[src/rtl/ctrl_pkg.sv]
// ctrl_pkg: opcode/state encodings and datapath select constants shared by ctrl_unit.
package ctrl_pkg;

    typedef enum logic [3:0] {
        OP_NOOP  = 4'd0,
        OP_STORE = 4'd1,
        OP_LOAD  = 4'd2,
        OP_ADD   = 4'd3,
        OP_LDI   = 4'd4,
        OP_SUB   = 4'd5,
        OP_JMPZ  = 4'd6,
        OP_HALT  = 4'd7
    } opcode_e;

    typedef enum logic [3:0] {
        S_INIT   = 4'd0,
        S_FETCH  = 4'd1,
        S_DECODE = 4'd2,
        S_LOAD_A = 4'd3,
        S_LOAD_B = 4'd4,
        S_STORE  = 4'd5,
        S_ADD    = 4'd6,
        S_SUB    = 4'd7,
        S_LDI    = 4'd8,
        S_JMPZ   = 4'd9,
        S_HALT   = 4'd10
    } state_e;

    localparam logic [1:0] RFS_ALU = 2'd0;
    localparam logic [1:0] RFS_MEM = 2'd1;
    localparam logic [1:0] RFS_IMM = 2'd2;

    localparam logic [2:0] ALU_PASS = 3'd0;
    localparam logic [2:0] ALU_ADD  = 3'd1;
    localparam logic [2:0] ALU_SUB  = 3'd2;

endpackage

[src/rtl/pc_ir.sv]
// pc_ir: program counter and instruction register; a jump target overrides the increment.
module pc_ir #(
    parameter int PC_W = 7,
    parameter int IW   = 16
) (
    input  logic            clk,
    input  logic            rst_n,
    input  logic            ld_ir,
    input  logic            inc,
    input  logic            ld_tgt,
    input  logic [IW-1:0]   i_data,
    output logic [PC_W-1:0] pc,
    output logic [IW-1:0]   ir
);
    logic [PC_W-1:0] pc_d, pc_q;
    logic [IW-1:0]   ir_d, ir_q;

    always_comb begin
        pc_d = ld_tgt ? ir_q[PC_W+3:4] : inc ? pc_q + PC_W'(1) : pc_q;
        ir_d = ld_ir ? i_data : ir_q;
    end

    always_ff @(posedge clk or negedge rst_n) begin
        if (!rst_n) begin
            pc_q <= '0;
            ir_q <= '0;
        end else begin
            pc_q <= pc_d;
            ir_q <= ir_d;
        end
    end

    assign pc = pc_q;
    assign ir = ir_q;
endmodule

[src/rtl/ctrl_unit.sv]
// ctrl_unit: multi-cycle fetch/decode/execute sequencer driving the data-memory/register-file datapath.
module ctrl_unit #(
    parameter int PC_W = 7,
    parameter int IW   = 16
) (
    input  logic            clk,
    input  logic            rst_n,
    input  logic [IW-1:0]   I_data,
    input  logic            RF_Ra_zero,
    output logic [PC_W-1:0] PC_addr,
    output logic            I_rd,
    output logic [7:0]      D_addr,
    output logic            D_rd,
    output logic            D_wr,
    output logic [1:0]      RF_s,
    output logic [7:0]      RF_W_data,
    output logic [4:0]      RF_W_addr,
    output logic            RF_W_wr,
    output logic [4:0]      RF_Ra_addr,
    output logic [4:0]      RF_Rb_addr,
    output logic [2:0]      ALU_s0,
    output logic [3:0]      state_o
);
    import ctrl_pkg::*;

    state_e          state_d, state_q;
    logic            i_rd_d, i_rd_q, d_rd_d, d_rd_q, d_wr_d, d_wr_q, rf_w_wr_d, rf_w_wr_q;
    logic [1:0]      rf_s_d, rf_s_q;
    logic [2:0]      alu_d, alu_q;
    logic [IW-1:0]   ir;
    logic [PC_W-1:0] pc;

    pc_ir #(.PC_W(PC_W), .IW(IW)) u_pc_ir (
        .clk    (clk),
        .rst_n  (rst_n),
        .ld_ir  (state_q == S_DECODE),
        .inc    (state_q == S_DECODE),
        .ld_tgt (state_q == S_JMPZ && RF_Ra_zero),
        .i_data (I_data),
        .pc     (pc),
        .ir     (ir)
    );

    always_comb begin
        state_d = S_FETCH;
        case (state_q)
            S_FETCH:  state_d = S_DECODE;
            S_DECODE:
                case (opcode_e'(I_data[IW-1:IW-4]))
                    OP_STORE: state_d = S_STORE;
                    OP_LOAD:  state_d = S_LOAD_A;
                    OP_ADD:   state_d = S_ADD;
                    OP_LDI:   state_d = S_LDI;
                    OP_SUB:   state_d = S_SUB;
                    OP_JMPZ:  state_d = S_JMPZ;
                    OP_HALT:  state_d = S_HALT;
                    default:  state_d = S_FETCH;
                endcase
            S_LOAD_A: state_d = S_LOAD_B;
            S_HALT:   state_d = S_HALT;
            default:  state_d = S_FETCH;
        endcase
        // Controls are registered from the next state so each is a clean flop output.
        i_rd_d    = state_d == S_FETCH;
        d_rd_d    = state_d == S_LOAD_A;
        d_wr_d    = state_d == S_STORE;
        rf_w_wr_d = state_d inside {S_LOAD_B, S_ADD, S_SUB, S_LDI};
        rf_s_d    = state_d == S_LOAD_B ? RFS_MEM : state_d == S_LDI ? RFS_IMM : RFS_ALU;
        alu_d     = state_d == S_ADD ? ALU_ADD : state_d == S_SUB ? ALU_SUB : ALU_PASS;
    end

    always_ff @(posedge clk or negedge rst_n) begin
        if (!rst_n) begin
            state_q   <= S_INIT;
            i_rd_q    <= 1'b0;
            d_rd_q    <= 1'b0;
            d_wr_q    <= 1'b0;
            rf_w_wr_q <= 1'b0;
            rf_s_q    <= RFS_ALU;
            alu_q     <= ALU_PASS;
        end else begin
            state_q   <= state_d;
            i_rd_q    <= i_rd_d;
            d_rd_q    <= d_rd_d;
            d_wr_q    <= d_wr_d;
            rf_w_wr_q <= rf_w_wr_d;
            rf_s_q    <= rf_s_d;
            alu_q     <= alu_d;
        end
    end

    assign PC_addr    = pc;
    assign I_rd       = i_rd_q;
    assign D_rd       = d_rd_q;
    assign D_wr       = d_wr_q & rst_n;
    assign RF_W_wr    = rf_w_wr_q & rst_n;
    assign RF_s       = rf_s_q;
    assign ALU_s0     = alu_q;
    assign state_o    = state_q;
    assign D_addr     = ir[11:4];
    assign RF_W_data  = ir[11:4];
    assign RF_W_addr  = {1'b0, ir[3:0]};
    // STORE names its source register in the low nibble; everything else uses IR[11:8].
    assign RF_Ra_addr = {1'b0, ir[IW-1:IW-4] == OP_STORE ? ir[3:0] : ir[11:8]};
    assign RF_Rb_addr = {1'b0, ir[7:4]};
endmodule

[config.mk]
export PLATFORM = asap7
export DESIGN_NAME = ctrl_unit
export DESIGN_NICKNAME = d
export VERILOG_FILES = /design/src/rtl/ctrl_pkg.sv /design/src/rtl/pc_ir.sv /design/src/rtl/ctrl_unit.sv
export SDC_FILE = /design/constraint.sdc
export NUM_CORES = 1
export LEC_CHECK = 0
export ABC_AREA = 1
export BUFFER_PORTS_ARGS = -buffer_cell BUFx2_ASAP7_75t_R
export CAP_MARGIN = 10
export CORE_MARGIN = 1
export CORE_UTILIZATION = 25
export CORNER = BC
export CTS_CLUSTER_DIAMETER = 15
export DETAILED_ROUTE_END_ITERATION = 16
export PLACE_DENSITY = 0.53
export SLEW_MARGIN = 20
export SYNTH_ARGS = -nofsm -noshare
export SYNTH_HDL_FRONTEND = slang
export SYNTH_HIERARCHICAL = 1
export SYNTH_MINIMUM_KEEP_SIZE = 0
export SYNTH_SLANG_ARGS = --single-unit
[constraint.sdc]
# times in ps, capacitances in fF
create_clock -name clk -period 420 [get_ports clk]
set_input_delay 21 -clock clk [delete_from_list [all_inputs] [get_ports clk]]
set_output_delay 21 -clock clk [all_outputs]
set_load 1 [all_outputs]
[asap7_excerpts/config.mk]
# Excerpt of asap7/config.mk
# A value set with ?= is a default, which the design's own settings replace.
export DONT_USE_CELLS          = *x1p*_ASAP7* *xp*_ASAP7*
export DONT_USE_CELLS          += SDF* ICG*
export PLACE_DENSITY ?= 0.60
export MIN_ROUTING_LAYER       ?= M2
export MIN_CLK_ROUTING_LAYER   ?= M4
export MAX_ROUTING_LAYER       ?= M7
[asap7_excerpts/tech.lef]
# Excerpt of asap7/lef/asap7_tech_1x_201209.lef
LAYER M2
  TYPE ROUTING ;
  DIRECTION HORIZONTAL ;
  WIDTH 0.018 ;
  PITCH 0.045 0.036 ;
END M2
LAYER M3
  TYPE ROUTING ;
  DIRECTION VERTICAL ;
  PITCH 0.036 ;
  WIDTH 0.018 ;
END M3
LAYER M4
  TYPE ROUTING ;
  DIRECTION HORIZONTAL ;
  PITCH 0.048 ;
  WIDTH 0.024 ;
END M4
LAYER M5
  TYPE ROUTING ;
  DIRECTION VERTICAL ;
  PITCH 0.048 ;
  WIDTH 0.024 ;
END M5
LAYER M6
  TYPE ROUTING ;
  DIRECTION HORIZONTAL ;
  PITCH 0.064 ;
  WIDTH 0.032 ;
END M6
LAYER M7
  TYPE ROUTING ;
  DIRECTION VERTICAL ;
  PITCH 0.064 ;
  WIDTH 0.032 ;
  TYPE ROUTING ;
  DIRECTION VERTICAL ;
END M7
# Excerpt of asap7/lef/asap7sc7p5t_28_R_1x_220121a.lef
SITE asap7sc7p5t
  CLASS CORE ;
  SIZE 0.054 BY 0.270 ;
END asap7sc7p5t
[asap7_excerpts/setRC.tcl]
# Excerpt of asap7/setRC.tcl
# Resistance in kohm and capacitance in fF, per um of wire. Final timing uses extracted values instead.
set_layer_rc -layer M2 -resistance 4.62311E-02 -capacitance 1.84542E-01
set_layer_rc -layer M3 -resistance 3.63251E-02 -capacitance 1.53955E-01
set_layer_rc -layer M4 -resistance 2.03083E-02 -capacitance 1.89434E-01
set_layer_rc -layer M5 -resistance 1.93005E-02 -capacitance 1.71593E-01
set_layer_rc -layer M6 -resistance 1.18619E-02 -capacitance 1.76146E-01
set_layer_rc -layer M7 -resistance 1.25311E-02 -capacitance 1.47030E-01
set_wire_rc -signal -resistance 3.23151E-02 -capacitance 1.73323E-01
set_wire_rc -clock -resistance 5.13971E-02 -capacitance 1.44549E-01
[asap7_excerpts/cells.lib]
/* An excerpt, not the whole library; the values are those that the flow read. It holds, for a
   selection of cell families, the type with the most instances after synthesis (run 1). It also
   covers part of the worst setup path after synthesis (run 1). Some of that path's arcs have their
   delay table, with only the index points near the path's slews and loads. Where several tables fit
   an arc's edges, the slowest sets its delay; tables that set no delay on this path are left out.
   All files have the units and conditions of the first. Everything else is left out. */
/* asap7/lib/NLDM/asap7sc7p5t_INVBUF_RVT_FF_nldm_220122.lib.gz */
library (asap7sc7p5t_INVBUF_RVT_FF_nldm_211120) {
  delay_model : table_lookup;
  capacitive_load_unit (1,ff);
  leakage_power_unit : "1pW";
  time_unit : "1ps";
  voltage_unit : "1V";
  nom_temperature : 0;
  nom_voltage : 0.77;
  operating_conditions (PVT_0P77V_0C) {
    process : 1;
    temperature : 0;
    voltage : 0.77;
  }
  lu_table_template (delay_template_7x7_x1) {
    variable_1 : input_net_transition;
    variable_2 : total_output_net_capacitance;
  }
  cell (INVx1_ASAP7_75t_R) {
    area : 0.04374;
    leakage_power () {
      value : 32.6162;
    }
    pin (Y) {
      direction : output;
      function : "!A";
    }
    pin (A) {
      direction : input;
      capacitance : 0.683716;
      rise_capacitance : 0.683678;
      fall_capacitance : 0.683716;
    }
  }
  cell (INVx5_ASAP7_75t_R) {
    area : 0.10206;
    pin (Y) {
      direction : output;
      function : "!A";
      timing () {
        related_pin : "A";
        timing_sense : negative_unate;
        timing_type : combinational;
        cell_fall (delay_template_7x7_x1) {
          index_1 ("40, 80");
          index_2 ("2.88, 5.76");
          values ( \
            "8.20061, 11.4463", \
            "10.0308, 14.3484" \
          );
        }
      }
    }
    pin (A) {
      direction : input;
      capacitance : 3.22842;
      rise_capacitance : 3.22842;
      fall_capacitance : 3.22213;
    }
  }
}
/* asap7/lib/NLDM/asap7sc7p5t_OA_RVT_FF_nldm_211120.lib.gz */
library (asap7sc7p5t_OA_RVT_FF_nldm_211120) {
  lu_table_template (delay_template_7x7_x1) {
    variable_1 : input_net_transition;
    variable_2 : total_output_net_capacitance;
  }
  cell (OA211x2_ASAP7_75t_R) {
    area : 0.11664;
    pin (Y) {
      direction : output;
      function : "(A1 * B * C) + (A2 * B * C)";
      timing () {
        related_pin : "B";
        timing_sense : positive_unate;
        timing_type : combinational;
        when : "(A1 * !A2 * C)";
        cell_rise (delay_template_7x7_x1) {
          index_1 ("10, 20");
          index_2 ("1.44, 2.88");
          values ( \
            "21.0047, 23.8775", \
            "23.1398, 26.0131" \
          );
        }
      }
    }
    pin (A1) {
      direction : input;
      capacitance : 0.541166;
      rise_capacitance : 0.536639;
      fall_capacitance : 0.541166;
    }
    pin (A2) {
      direction : input;
      capacitance : 0.570419;
      rise_capacitance : 0.570067;
      fall_capacitance : 0.570419;
    }
    pin (B) {
      direction : input;
      capacitance : 0.437017;
      rise_capacitance : 0.437017;
      fall_capacitance : 0.430291;
    }
    pin (C) {
      direction : input;
      capacitance : 0.447261;
      rise_capacitance : 0.447261;
      fall_capacitance : 0.439142;
    }
  }
}
/* asap7/lib/NLDM/asap7sc7p5t_SIMPLE_RVT_FF_nldm_211120.lib.gz */
library (asap7sc7p5t_SIMPLE_RVT_FF_nldm_250407) {
  lu_table_template (delay_template_7x7) {
    variable_1 : input_net_transition;
    variable_2 : total_output_net_capacitance;
  }
  cell (NAND2x2_ASAP7_75t_R) {
    area : 0.1458;
    pin (Y) {
      direction : output;
      function : "(!A) + (!B)";
      timing () {
        related_pin : "B";
        timing_sense : negative_unate;
        timing_type : combinational;
        cell_rise (delay_template_7x7) {
          index_1 ("5, 10, 20");
          index_2 ("2.88, 5.76, 11.52");
          values ( \
            "8.44249, 12.4331, 20.1678", \
            "10.0419, 14.0515, 21.8378", \
            "12.9648, 17.418, 25.23" \
          );
        }
      }
    }
    pin (A) {
      direction : input;
      capacitance : 2.09909;
      rise_capacitance : 2.09909;
      fall_capacitance : 2.03619;
    }
    pin (B) {
      direction : input;
      capacitance : 2.22176;
      rise_capacitance : 2.21795;
      fall_capacitance : 2.22176;
    }
  }
  cell (NOR2x1_ASAP7_75t_R) {
    area : 0.08748;
    cell_leakage_power : 45.8729;
    leakage_power () {
      value : 45.8729;
    }
    pin (Y) {
      direction : output;
      function : "(!A * !B)";
    }
    pin (A) {
      direction : input;
      capacitance : 1.08944;
      rise_capacitance : 1.05275;
      fall_capacitance : 1.08944;
    }
    pin (B) {
      direction : input;
      capacitance : 1.10419;
      rise_capacitance : 1.10419;
      fall_capacitance : 1.10223;
    }
  }
  cell (NOR2x2_ASAP7_75t_R) {
    area : 0.1458;
    pin (Y) {
      direction : output;
      function : "(!A * !B)";
      timing () {
        related_pin : "B";
        timing_sense : negative_unate;
        timing_type : combinational;
        cell_fall (delay_template_7x7) {
          index_1 ("20, 40, 80");
          index_2 ("11.52, 23.04");
          values ( \
            "22.679, 36.2024", \
            "28.7236, 42.6161", \
            "37.358, 54.6758" \
          );
        }
      }
    }
    pin (A) {
      direction : input;
      capacitance : 2.10831;
      rise_capacitance : 2.03878;
      fall_capacitance : 2.10831;
    }
    pin (B) {
      direction : input;
      capacitance : 2.22658;
      rise_capacitance : 2.22658;
      fall_capacitance : 2.22236;
    }
  }
}
/* asap7/lib/NLDM/asap7sc7p5t_SEQ_RVT_FF_nldm_220123.lib */
library (asap7sc7p5t_SEQ_RVT_FF_nldm_220123) {
  lu_table_template (delay_template_7x7) {
    variable_1 : input_net_transition;
    variable_2 : total_output_net_capacitance;
  }
  cell (DFFASRHQNx1_ASAP7_75t_R) {
    area : 0.37908;
    leakage_power () {
      value : 190.671;
    }
    pin (QN) {
      direction : output;
      function : "IQN";
      timing () {
        related_pin : "CLK";
        timing_sense : non_unate;
        timing_type : rising_edge;
        cell_rise (delay_template_7x7) {
          index_1 ("5, 10");
          index_2 ("2.88, 5.76, 11.52");
          values ( \
            "46.3054, 55.9834, 72.4464", \
            "47.8334, 57.5094, 74.0094" \
          );
        }
      }
    }
    pin (CLK) {
      direction : input;
      capacitance : 0.503152;
      rise_capacitance : 0.503152;
      fall_capacitance : 0.502958;
    }
    pin (D) {
      direction : input;
      capacitance : 0.623429;
      rise_capacitance : 0.623429;
      fall_capacitance : 0.620511;
    }
    pin (RESETN) {
      direction : input;
      capacitance : 0.802909;
      rise_capacitance : 0.802909;
      fall_capacitance : 0.800303;
    }
    pin (SETN) {
      direction : input;
      capacitance : 1.16446;
      rise_capacitance : 1.16211;
      fall_capacitance : 1.16446;
    }
    ff (IQN,IQNN) {
      clear : "!SETN";
      clocked_on : "CLK";
      next_state : "!D";
      preset : "!RESETN";
    }
  }
}
Yosys cells after proc, flatten, opt, wreduce, memory -nomap -nowiden
Index checks and enable logic that the tools add are counted.
{"block": "totals", "reg_bits": 35, "output_inout_bits": 51}
{"block": "classes", "n_addsub": 1, "eq_ne": 20, "n_mux": 9, "n_bitwise": 2, "n_reduce_logical": 3}
{"operator": "4-bit by 3-bit == test with 1-bit output (second input constant)", "count": 8}
{"operator": "4-bit one-hot mux with 7 select lines", "count": 1}
{"operator": "4-bit by 2-bit == test with 1-bit output (second input constant)", "count": 5}
{"operator": "4-bit by 1-bit == test with 1-bit output (second input constant)", "count": 4}
{"operator": "4-bit one-hot mux with 4 select lines", "count": 1}
{"operator": "7-bit 2-to-1 mux", "count": 2}
{"operator": "4-bit == test (second input constant)", "count": 3}
{"operator": "2-bit 2-to-1 mux", "count": 4}
{"operator": "7-bit by 1-bit adder with 7-bit output (second input constant)", "count": 1}
{"operator": "4-bit 2-to-1 mux", "count": 1}
{"operator": "4-bit nonzero test", "count": 1}
{"operator": "1-bit AND", "count": 2}
{"operator": "2-bit nonzero test", "count": 1}
{"operator": "1-bit logical AND", "count": 1}

Logic depth before layout (Yosys ltp)
Gate-level depths: netlist (run 1).
{"block": "depth", "word_depth": 6, "ltp_mapped": 8, "ltp_nobuf": 8}

Hierarchy
Netlist (run 1), hierarchy kept.
{"mod": "pc_ir", "n_inst": 1, "cells_each": 115, "area_per_inst_um2": 16.752, "seq_area_each_um2": 8.719}
{"mod": "ctrl_unit", "n_inst": 1, "cells_each": 117, "area_per_inst_um2": 14.011, "seq_area_each_um2": 4.549}

Worst setup path after synthesis (run 1)
OpenSTA, ideal clock, no wires.
{"block": "synth_path", "kind": "register to register", "from": "register state_q[1] (netlist: state_o[1])", "to": "register u_pc_ir.pc_q[1] (netlist: u_pc_ir/pc[1])", "setup_ps": 14.8, "arrival_ps": 170.1, "required_ps": 405.2, "slack_ps": 235.1, "path_stages_with_launch": 8, "period_less_slack_ps": 184.9, "cell_sequence": "DFFASRHQNx1 -> INVx5 -> NAND2x2 -> NOR2x2 -> INVx1 -> NOR2x1 -> NAND2x1 -> OA211x2"}
{"block": "synth_between", "elab_chain_cells": 3}
{"item": "start: declaration", "line_no": "ctrl_unit.sv:26", "text": "state_e state_d, state_q;"}
{"item": "start signal: assignment", "line_no": "ctrl_unit.sv:82", "text": "state_q <= state_d;"}
{"item": "4-bit == test", "line_no": "ctrl_unit.sv:38", "text": ".ld_tgt (state_q == S_JMPZ && RF_Ra_zero),"}
{"item": "1-bit logical AND", "line_no": "ctrl_unit.sv:38"}
{"item": "7-bit 2-to-1 mux or 2-bit nonzero test (tied branches)"}
{"item": "end signal: assignment", "line_no": "pc_ir.sv:28", "text": "pc_q <= pc_d;"}
{"item": "end: declaration", "line_no": "pc_ir.sv:15", "text": "logic [PC_W-1:0] pc_d, pc_q;"}
Parallel ways exist; a longest one is shown, timed or not.
A chain may end at the register's enable or synchronous reset.

Worst setup path after layout (run 1)
{"block": "layout_path", "from": "register state_q[1] (netlist: state_o[1])", "to": "register u_pc_ir.pc_q[5] (netlist: u_pc_ir/pc[5])"}
Same word-level chain as after synthesis.

The excerpt's cells in the synthesized netlist (run 1)
{"cell": "INVx1", "count": 41, "total_area_um2": 1.793}
{"cell": "NOR2x1", "count": 39, "total_area_um2": 3.412}
{"cell": "DFFASRHQNx1", "count": 35, "total_area_um2": 13.268}
{"cell": "NAND2x2", "count": 9, "total_area_um2": 1.312}
{"cell": "NOR2x2", "count": 6, "total_area_um2": 0.875}
{"cell": "OA211x2", "count": 1, "total_area_um2": 0.117}
{"cell": "INVx5", "count": 1, "total_area_um2": 0.102}
{"cell": "other types (22)", "count": 100, "total_area_um2": 9.885}
{"cell": "total", "count": 232, "total_area_um2": 30.764}

Cell delays on the worst setup path before layout (run 1)
OpenSTA, ideal clock, no wires.
{"block": "synth_launch", "kind": "register to register", "launch_clock_arrival_ps": 0.0}
{"cell": "DFFASRHQNx1", "pins": "CLK -> QN", "edge_in_out": "rise -> rise", "in_slew_ps": 0.0, "fanout": 5, "output_load_fF": 8.01, "arc_delay_ps": 60.9}
{"cell": "INVx5", "pins": "A -> Y", "edge_in_out": "rise -> fall", "in_slew_ps": 56.5, "fanout": 2, "output_load_fF": 3.22, "arc_delay_ps": 9.4}
{"cell": "NAND2x2", "pins": "B -> Y", "edge_in_out": "fall -> rise", "in_slew_ps": 13.0, "fanout": 2, "output_load_fF": 4.27, "arc_delay_ps": 12.9}
{"cell": "NOR2x2", "pins": "B -> Y", "edge_in_out": "rise -> fall", "in_slew_ps": 23.2, "fanout": 10, "output_load_fF": 11.86, "arc_delay_ps": 24.0}
{"cell": "INVx1", "pins": "A -> Y", "edge_in_out": "fall -> rise", "in_slew_ps": 35.9, "fanout": 2, "output_load_fF": 2.19, "arc_delay_ps": 17.6}
{"cell": "NOR2x1", "pins": "B -> Y", "edge_in_out": "rise -> fall", "in_slew_ps": 21.8, "fanout": 4, "output_load_fF": 3.01, "arc_delay_ps": 16.3}
{"cell": "NAND2x1", "pins": "B -> Y", "edge_in_out": "fall -> rise", "in_slew_ps": 20.0, "fanout": 1, "output_load_fF": 0.44, "arc_delay_ps": 9.0}
{"cell": "OA211x2", "pins": "B -> Y", "edge_in_out": "rise -> rise", "in_slew_ps": 12.9, "fanout": 1, "output_load_fF": 0.62, "arc_delay_ps": 20.0}
{"block": "synth_capture", "arrival_ps": 170.1, "required_ps": 405.2, "slack_ps": 235.1}

==> impl_metrics.yaml, run 1 <==
critical_path:
  cp_data_arrival_time_ps: 268
  crit_path_end_kind: "flip-flop"
  cp_slowest_cell: "DFFASRHQNx1"
  crit_type: "reg2reg"
  slowest_delay_ps: 67
  critPathMaxFanout: 37
  start_kind: "flip-flop"
  crit_family: "simple AND/OR/NAND/NOR gates"
  crit_required_ps: 448
  crit_path_frequent_cell: "INVx1"
  crit_chain: "INVx5 > NAND2x2 > NOR2x2 > INVx1 > NOR2x1 > INVx1 > OAI21x1"
  critPathBufInv: 3
floorplanning:
  core_area_um2: 119
  die_area_um2: 171
  die_y_um: 13.1
  ios: 70
  die-width_um: 13.1
  num_rows: 40
  initial_utilization_pct: 25.9
global_route:
  grt_pass1_vias: 2051
  grt_usage_pct: 4.33
  grt_max_degree: 38
  grt_overflow: 0
  grt_pass1_wl_um: 942
routing:
  wl_per_cell_um: 1.40
  ant_nets: 0
  vias: 2039
  drc: 0
  dr.pass1.iters: 4
  drt_wl_total_um: 583
  viasPerCell: 4.91
  dr.first_iter.drc_count: 28
sta:
  rsz0062_at_grt: "false"
  setup_tns_ps: 0
  final-setup-viol-count: 0
  worstMarginPinSlew_ps: 132
  whs_ps: -1.20
  clock.fmax_mhz: 4160
  skew_ps: 2.28
  slew-limit-headroom_pct: 58.8
  hold_violations: 2
  finalCritPeriodShare_pct: 57.2
  drv_slew: 0
  period_needed_ps: 240
  setup_slack_ps: 180
status:
  outcome: "finished with violations"
  violations: "hold timing"
final_layout:
  fin_nets: 353
  stdcell_count: 415
  area_delta_synth_final_pct: 29.1
  fillers: 595
  postLayoutCellArea_um2: 39.7
  drive_gt1_share_pct: 34.9
  num_antenna_cells: 0
clock_network:
  cts-buffers-inserted: 5
  cts_setup_buffers: 0
  clk_pin_slew_ps: 17
  holdBufCountCts: 16
  clock_path_buffers: 2
  insertion_delay_ps: 41
  cts-resized-gates: 0
  htreeDepth: 2
  clock-sinks: 35
  cts_tree: "built"
  root_buffer: "BUFx4"
power:
  total_power_mw: 0.784
  max-vdd-ir-drop_mv: 5.50
  p_per_area_nw_per_um2: 19700
  leakage_nw: 18.1
place:
  dp_slack_ps: 182
  hpwl_um: 469
  place.gp.congestion: 0.517
  io_buffers: 65
  place_area_um2: 37.6
  dpl.cell_count: 391
logic_synthesis:
  yosysSeqAreaShare_pct: 43.1
  netlist-cell-type-count: 29
  synth_cells: 232
  synth_ff_type: "DFFASRHQNx1"
  async_flop_share_pct: 100
  syn-cell-area_um2: 30.8
  yosys-top-cells-area: "DFFASRHQNx1, NOR2x1, AO21x1"
  yosys.area.top_type_share_pct: 43.1
  synth_area_per_cell_um2: 0.133
  yosys-top-cells-count: "INVx1, NOR2x1, DFFASRHQNx1, AO21x1, BUFx2"
  ys_ff_latch: 35
  ys_warn_count: 33
  yosysTopAreaCell: "DFFASRHQNx1"
  synth.most_common_cell: "INVx1"
job:
  maxCapViolCount: 0
worst_hold_path:
  hold_class: "in2async"
registers in the layout, summed over array words and instances, names as in the netlist:
register and flops:
u_pc_ir/ir 16, u_pc_ir/pc 7, state_o 4, ALU_s0 2, RF_s 2, D_rd 1
I_rd 1, d_wr_q 1, rf_w_wr_q 1
worst paths after layout:
path,start,endpoint,slack (ps),cells past startpoint
setup / recovery,state_o[1],u_pc_ir/pc[5],180,7
hold / removal,rst_n,D_rd,-1,1
setup reg to reg,state_o[1],u_pc_ir/pc[5],180,7
hold reg to reg,u_pc_ir/pc[6],u_pc_ir/pc[6],53,3
max in group asynchronous,rst_n,u_pc_ir/pc[3],397,1
min in group clk,I_data[0],u_pc_ir/ir[0],2,3
cells in the final DEF (no fill, tap or decap), types with 2 or more instances in the layout:
master,count
AO21x1,24
AO22x1,2
AOI21x1,4
AOI22x1,3
BUFx2,82
BUFx4,5
DFFASRHQNx1,35
INVx1,41
INVx2,6
NAND2x1,12
NAND2x2,9
NAND3x1,2
NOR2x1,39
NOR2x2,6
NOR3x1,4
OAI21x1,8
TIEHIx1,35
TIELOx1,4
XOR2x1,3
cell families (layout without fill, tap and decap cells):
| logic type | after synthesis | count (layout) | synth area share (%) |
|---|---|---|---|
| and+or+nand+nor | 76 | 76 | 26.6 |
| buffers and inverters | 71 | 138 | 13.3 |
| AOI/OAI and AO/OA | 43 | 43 | 14.4 |
| DFF | 35 | 35 | 43.1 |
| xor gates and xnor gates | 4 | 4 | 2.23 |
| other | 3 | 39 | 0.427 |
power breakdown:
part	switching (mW)	total, mW	internal [mW]
clock	0.0447	0.0937	0.0490
combinational	0.250	0.448	0.197
sequential	0.0477	0.242	0.194
total	0.343	0.784	0.441
layer usage:
| layer | track usage (%) | routed length (um) | vias to the layer above |
|---|---|---|---|
| M7 | 0 | 0 | - |
| M6 | 0 | 0 | 0 |
| M4 | 1.56 | 40 | 47 |
| M2 | 9.19 | 228 | 1063 |
| M5 | 2.03 | 43 | 0 |
| M3 | 8.52 | 270 | 89 |
| M1 | - | - | 840 |
metrics by stage:
step / hold WS (ps) / util (%)
2_1_floorplan: 4.10 / -
3_3_place_gp: 35.1 / 31.6
3_5_place_dp: 35.2 / 31.6
4_1_cts: 0.253 / 33.4
5_1_grt: 0.431 / 33.4
6_report: -1.20 / 33.4
worst register-to-register path, stage delays in order (launching register included):
cell and delay [ps]:
DFFASRHQNx1 67, INVx5 12, NAND2x2 11, NOR2x2 55, INVx1 29, NOR2x1 21
INVx1 20, OAI21x1 13
cell type report:
| cell class | instances | area [um^2] | area share, % |
|---|---|---|---|
| clock inverters | 1 | 0.0875 | 0.220 |
| tie cells | 39 | 1.71 | 4.30 |
| well taps | 80 | 2.33 | 5.87 |
| flip-flops and latches | 35 | 13.3 | 33.4 |
| multi-input cells | 123 | 13.3 | 33.4 |
| repair buffers | 81 | 5.90 | 14.9 |
| clock buffers | 7 | 0.816 | 2.06 |
| inverters | 49 | 2.32 | 5.84 |
(Power assumes the default switching activity.)
==> run 2: changes to the inputs <==
PLACE_DENSITY = 0.54   (was 0.53)
clock period = 200 ps   (was 420 ps; I/O delays follow)
==> impl_metrics.yaml, run 2 (synthesis gave the netlist of run 1 again) <==
critical_path:
  critPathMaxFanout: 8
  slowest_delay_ps: 59
  critPathBufInv: 2
  crit_required_ps: 229
  cp_slowest_cell: "DFFASRHQNx1"
  crit_chain: "INVx2 > NOR2x1 > AND4x1 > BUFx3 > AO21x1 > OA211x2"
  cp_data_arrival_time_ps: 218
  start_kind: "flip-flop"
  crit_type: "reg2reg"
  crit_family: "flip-flops"
  crit_path_end_kind: "flip-flop"
sta:
  period_needed_ps: 189
  worstMarginPinSlew_ps: 79.3
  finalCritPeriodShare_pct: 94.7
  hold_violations: 0
  setup_slack_ps: 10.6
  setup_tns_ps: 0
  clock.fmax_mhz: 5280
  skew_ps: 1.96
  drv_slew: 0
  rsz0062_at_grt: "false"
  final-setup-viol-count: 0
  slew-limit-headroom_pct: 75.2
power:
  p_per_area_nw_per_um2: 40300
  swShare_pct: 43.5
  max-vdd-ir-drop_mv: 9.45
  power_switching_mw: 0.725
  leakage_nw: 19.3
  comb_power_share_pct: 57.5
  pwr-share-seq_pct: 30.4
  pwr-share-clk_pct: 12.1
  internal_power_mw: 0.943
clock_network:
  clock-sinks: 35
  clock_path_buffers: 2
  cts_setup_buffers: 0
  htreeDepth: 2
  root_buffer: "BUFx4"
  cts-buffers-inserted: 5
  insertion_delay_ps: 41
  clk_pin_slew_ps: 17
  cts_tree: "built"
routing:
  wl_per_cell_um: 1.36
  ant_nets: 0
  vias: 2126
  viasPerCell: 4.88
  drc: 0
  drt_wl_total_um: 594
  dr.pass1.iters: 3
  dr.first_iter.drc_count: 20
global_route:
  grt_max_degree: 36
  grt_overflow: 0
  grt_usage_pct: 4.49
  grt_pass1_vias: 2160
  grt_pass1_wl_um: 977
floorplanning:
  initial_utilization_pct: 25.9
  ios: 70
  die_area_um2: 171
  num_rows: 40
  core_area_um2: 119
  die_y_um: 13.1
  die-width_um: 13.1
place:
  io_buffers: 65
  hpwl_um: 485
  dp_slack_ps: 12.5
  place.gp.congestion: 0.502
  place_area_um2: 38.1
worst_hold_path:
  hold_class: "in2async"
status:
  outcome: "complete, no violations"
final_layout:
  postLayoutCellArea_um2: 41.4
  final_common_cell: "BUFx2"
  drive_gt1_share_pct: 39.0
  utilization_pct: 34.8
  largest_reg_flops: 16
  final_cell_mix: "BUFx2, INVx1, NOR2x1"
  area_delta_synth_final_pct: 34.5
  num_antenna_cells: 0
  fin_nets: 374
job:
  maxCapViolCount: 0
==> run 2: layer usage <==
layer,track usage [%],part of all wire [%],up-vias,routed length [um]
M1,-,-,880,-
M4,1.66,7.9,50,47
M2,9.62,38,1105,226
M6,0,0,0,0
M7,0,0,-,0
M5,2.08,6.1,0,36
M3,8.77,48,91,284
==> run 2: path summary, 6_finish.rpt <==
kind,slack (ps),startpoint,endpoint,cells after the start
hold reg to reg,53,u_pc_ir/ir[14],u_pc_ir/ir[14],2
setup reg to reg,11,state_o[2],u_pc_ir/pc[1],6
hold / removal,0.7,rst_n,I_rd,3
setup / recovery,11,state_o[2],u_pc_ir/pc[1],6
min in group clk,2,I_data[15],u_pc_ir/ir[15],3
max in group asynchronous,179,rst_n,u_pc_ir/ir[10],3
==> run 2: through the flow <==
step / cells / power, mW / hold slack (ps)
floorplan: 268 / 1.26 / -6.90
global placement: 396 / 1.47 / 24.1
detailed placement: 396 / 1.47 / 24.2
CTS: 436 / 1.69 / 1.79
global route: 436 / 1.75 / 1.26
finish: 436 / 1.67 / 0.735
==> run 2: layout make-up <==
type	instances	area (um^2)
fillers	628	77.6
multi-input cells	123	13.3
flip-flops and latches	35	13.3
repair buffers	102	7.51
well taps	80	2.33
inverters	49	2.32
tie cells	39	1.71
clock buffers	7	0.860
clock inverters	1	0.0875
==> run 2: power groups by stage <==
stage          combinational (mW)  clock [mW]  sequential (mW)
2_1_floorplan               0.750           0            0.508
3_3_place_gp                0.953           0            0.514
3_5_place_dp                0.955           0            0.515
4_1_cts                     0.971       0.205            0.509
5_1_grt                      1.02       0.214            0.516
6_report                    0.959       0.202            0.507
==> run 2: timing repair <==
| item | 4_1_cts | 5_1_grt |
|---|---|---|
| gates resized for setup | 0 | 1 |
| hold buffers | 32 | 0 |
| endpoints found under the hold margin | 52 | 0 |
| setup endpoints to repair | 0 | 4 |
==> run 2: tightest hold or removal path: stages <==
cell and delay, ps:
BUFx2 10, BUFx2 13, BUFx3 36
==> run 3: changes to the inputs <==
PLACE_DENSITY = 0.53   (was 0.54)
clock period = 239 ps   (was 200 ps; I/O delays follow)
==> impl_metrics.yaml, run 3 (synthesis gave the netlist of run 1 again) <==
critical_path:
  critPathBufInv: 2
  critPathMaxFanout: 8
  crit_path_end_kind: "primary output"
  worst-path-stages: 6
  crit_family: "simple AND/OR/NAND/NOR gates"
  rr_worst_depth: 7
  cp_data_arrival_time_ps: 187
  slowest_delay_ps: 46
  crit_type: "reg2out"
  crit_path_frequent_cell: "NOR2x1"
  crit_chain: "INVx1 > NOR2x1 > AND3x1 > NOR2x1 > AO21x1 > BUFx2"
  start_kind: "flip-flop"
  crit_required_ps: 227
  cp_slowest_cell: "DFFASRHQNx1"
power:
  swShare_pct: 43.6
  leakage_nw: 19.1
  max-vdd-ir-drop_mv: 8.07
  power_switching_mw: 0.604
  pwr-share-seq_pct: 30.8
  total_power_mw: 1.38
  pwr-share-clk_pct: 11.8
  internal_power_mw: 0.781
  p_per_area_nw_per_um2: 33600
  comb_power_share_pct: 57.4
place:
  place.gp.congestion: 0.502
  dp_slack_ps: 47.3
  place_area_um2: 38.0
  dpl.cell_count: 395
  io_buffers: 65
  hpwl_um: 482
clock_network:
  clk_pin_slew_ps: 17
  htreeDepth: 2
  clock_path_buffers: 2
  cts-resized-gates: 0
  holdBufCountCts: 32
  cts_tree: "built"
  cts-buffers-inserted: 5
  clock-sinks: 35
  cts_setup_buffers: 0
  insertion_delay_ps: 41
  root_buffer: "BUFx4"
global_route:
  grt_pass1_vias: 2166
  grt_overflow: 0
  grt_pass1_wl_um: 962
  grt_max_degree: 36
  grt_usage_pct: 4.42
sta:
  skew_ps: 2.15
  clock.fmax_mhz: 5030
  hold_violations: 0
  setup_slack_ps: 40.1
  rsz0062_at_grt: "false"
  finalCritPeriodShare_pct: 83.2
  final-setup-viol-count: 0
  period_needed_ps: 199
  setup_tns_ps: 0
  whs_ps: 1.77
  worstMarginPinSlew_ps: 83.1
  slew-limit-headroom_pct: 74.0
  drv_slew: 0
final_layout:
  stdcell_count: 435
  fin_nets: 373
  postLayoutCellArea_um2: 41.2
  final_common_cell: "BUFx2"
  largest_reg_flops: 16
  num_antenna_cells: 0
  final_cell_mix: "BUFx2, INVx1, NOR2x1"
  drive_gt1_share_pct: 38.6
  utilization_pct: 34.7
  area_delta_synth_final_pct: 34.0
routing:
  viasPerCell: 4.92
  drt_wl_total_um: 588
  dr.pass1.iters: 4
  drc: 0
  wl_per_cell_um: 1.35
  vias: 2139
  ant_nets: 0
  dr.first_iter.drc_count: 17
floorplanning:
  die-width_um: 13.1
  initial_utilization_pct: 25.9
  die_y_um: 13.1
  die_area_um2: 171
  ios: 70
  num_rows: 40
  core_area_um2: 119
worst_hold_path:
  hold_class: "in2async"
job:
  maxCapViolCount: 0
status:
  outcome: "complete, no violations"
-- run 3: cell count changes in the layout (fill, tap and decap cells not counted) --
cell    delta
AND3x2     -1
BUFx3      -1
BUFx8      -2
BUFx2      +1
BUFx12     +1
AND3x1     +1
-- run 3: metal layers --
metal	global-route usage (%)	wire, um
M5	2.05	39
M4	1.61	46
M6	0	0
M2	9.45	227
M7	0	0
M3	8.63	274
-- run 3: layout make-up --
cell class | count | area [um^2]
clock buffer | 7 | 0.816
multi-input combinational | 123 | 13.3
tap | 80 | 2.33
inverter | 49 | 2.32
timing repair buffer | 101 | 7.42
tie | 39 | 1.71
clock inverter | 1 | 0.0875
fill | 645 | 77.7
sequential | 35 | 13.3
-- run 3: path summary, 6_finish.rpt --
| check | from | endpoint | slack, ps |
|---|---|---|---|
| min in group clk | I_data[15] | u_pc_ir/ir[15] | 4 |
| min reg2reg | u_pc_ir/pc[6] | u_pc_ir/pc[6] | 53 |
| max | u_pc_ir/ir[13] | RF_Ra_addr[2] | 40 |
| max reg2reg | state_o[1] | u_pc_ir/pc[6] | 45 |
| min | rst_n | I_rd | 2 |
| max in group asynchronous | rst_n | u_pc_ir/ir[9] | 215 |
-- run 3: power groups by stage --
stage	registers [mW]	logic, mW	clock network [mW]
after floorplan	0.425	0.628	0
after global placement	0.432	0.791	0
after detailed placement	0.433	0.794	0
after CTS	0.427	0.807	0.167
after global routing	0.434	0.847	0.174
final	0.426	0.795	0.164
-- run 3: worst register-to-register path, stage delays in order, from the launching register on --
cell	delay, ps
DFFASRHQNx1	67
INVx5	12
NAND2x2	11
NOR2x2	24
INVx1	17
NOR2x1	18
INVx1	19
OAI21x1	13
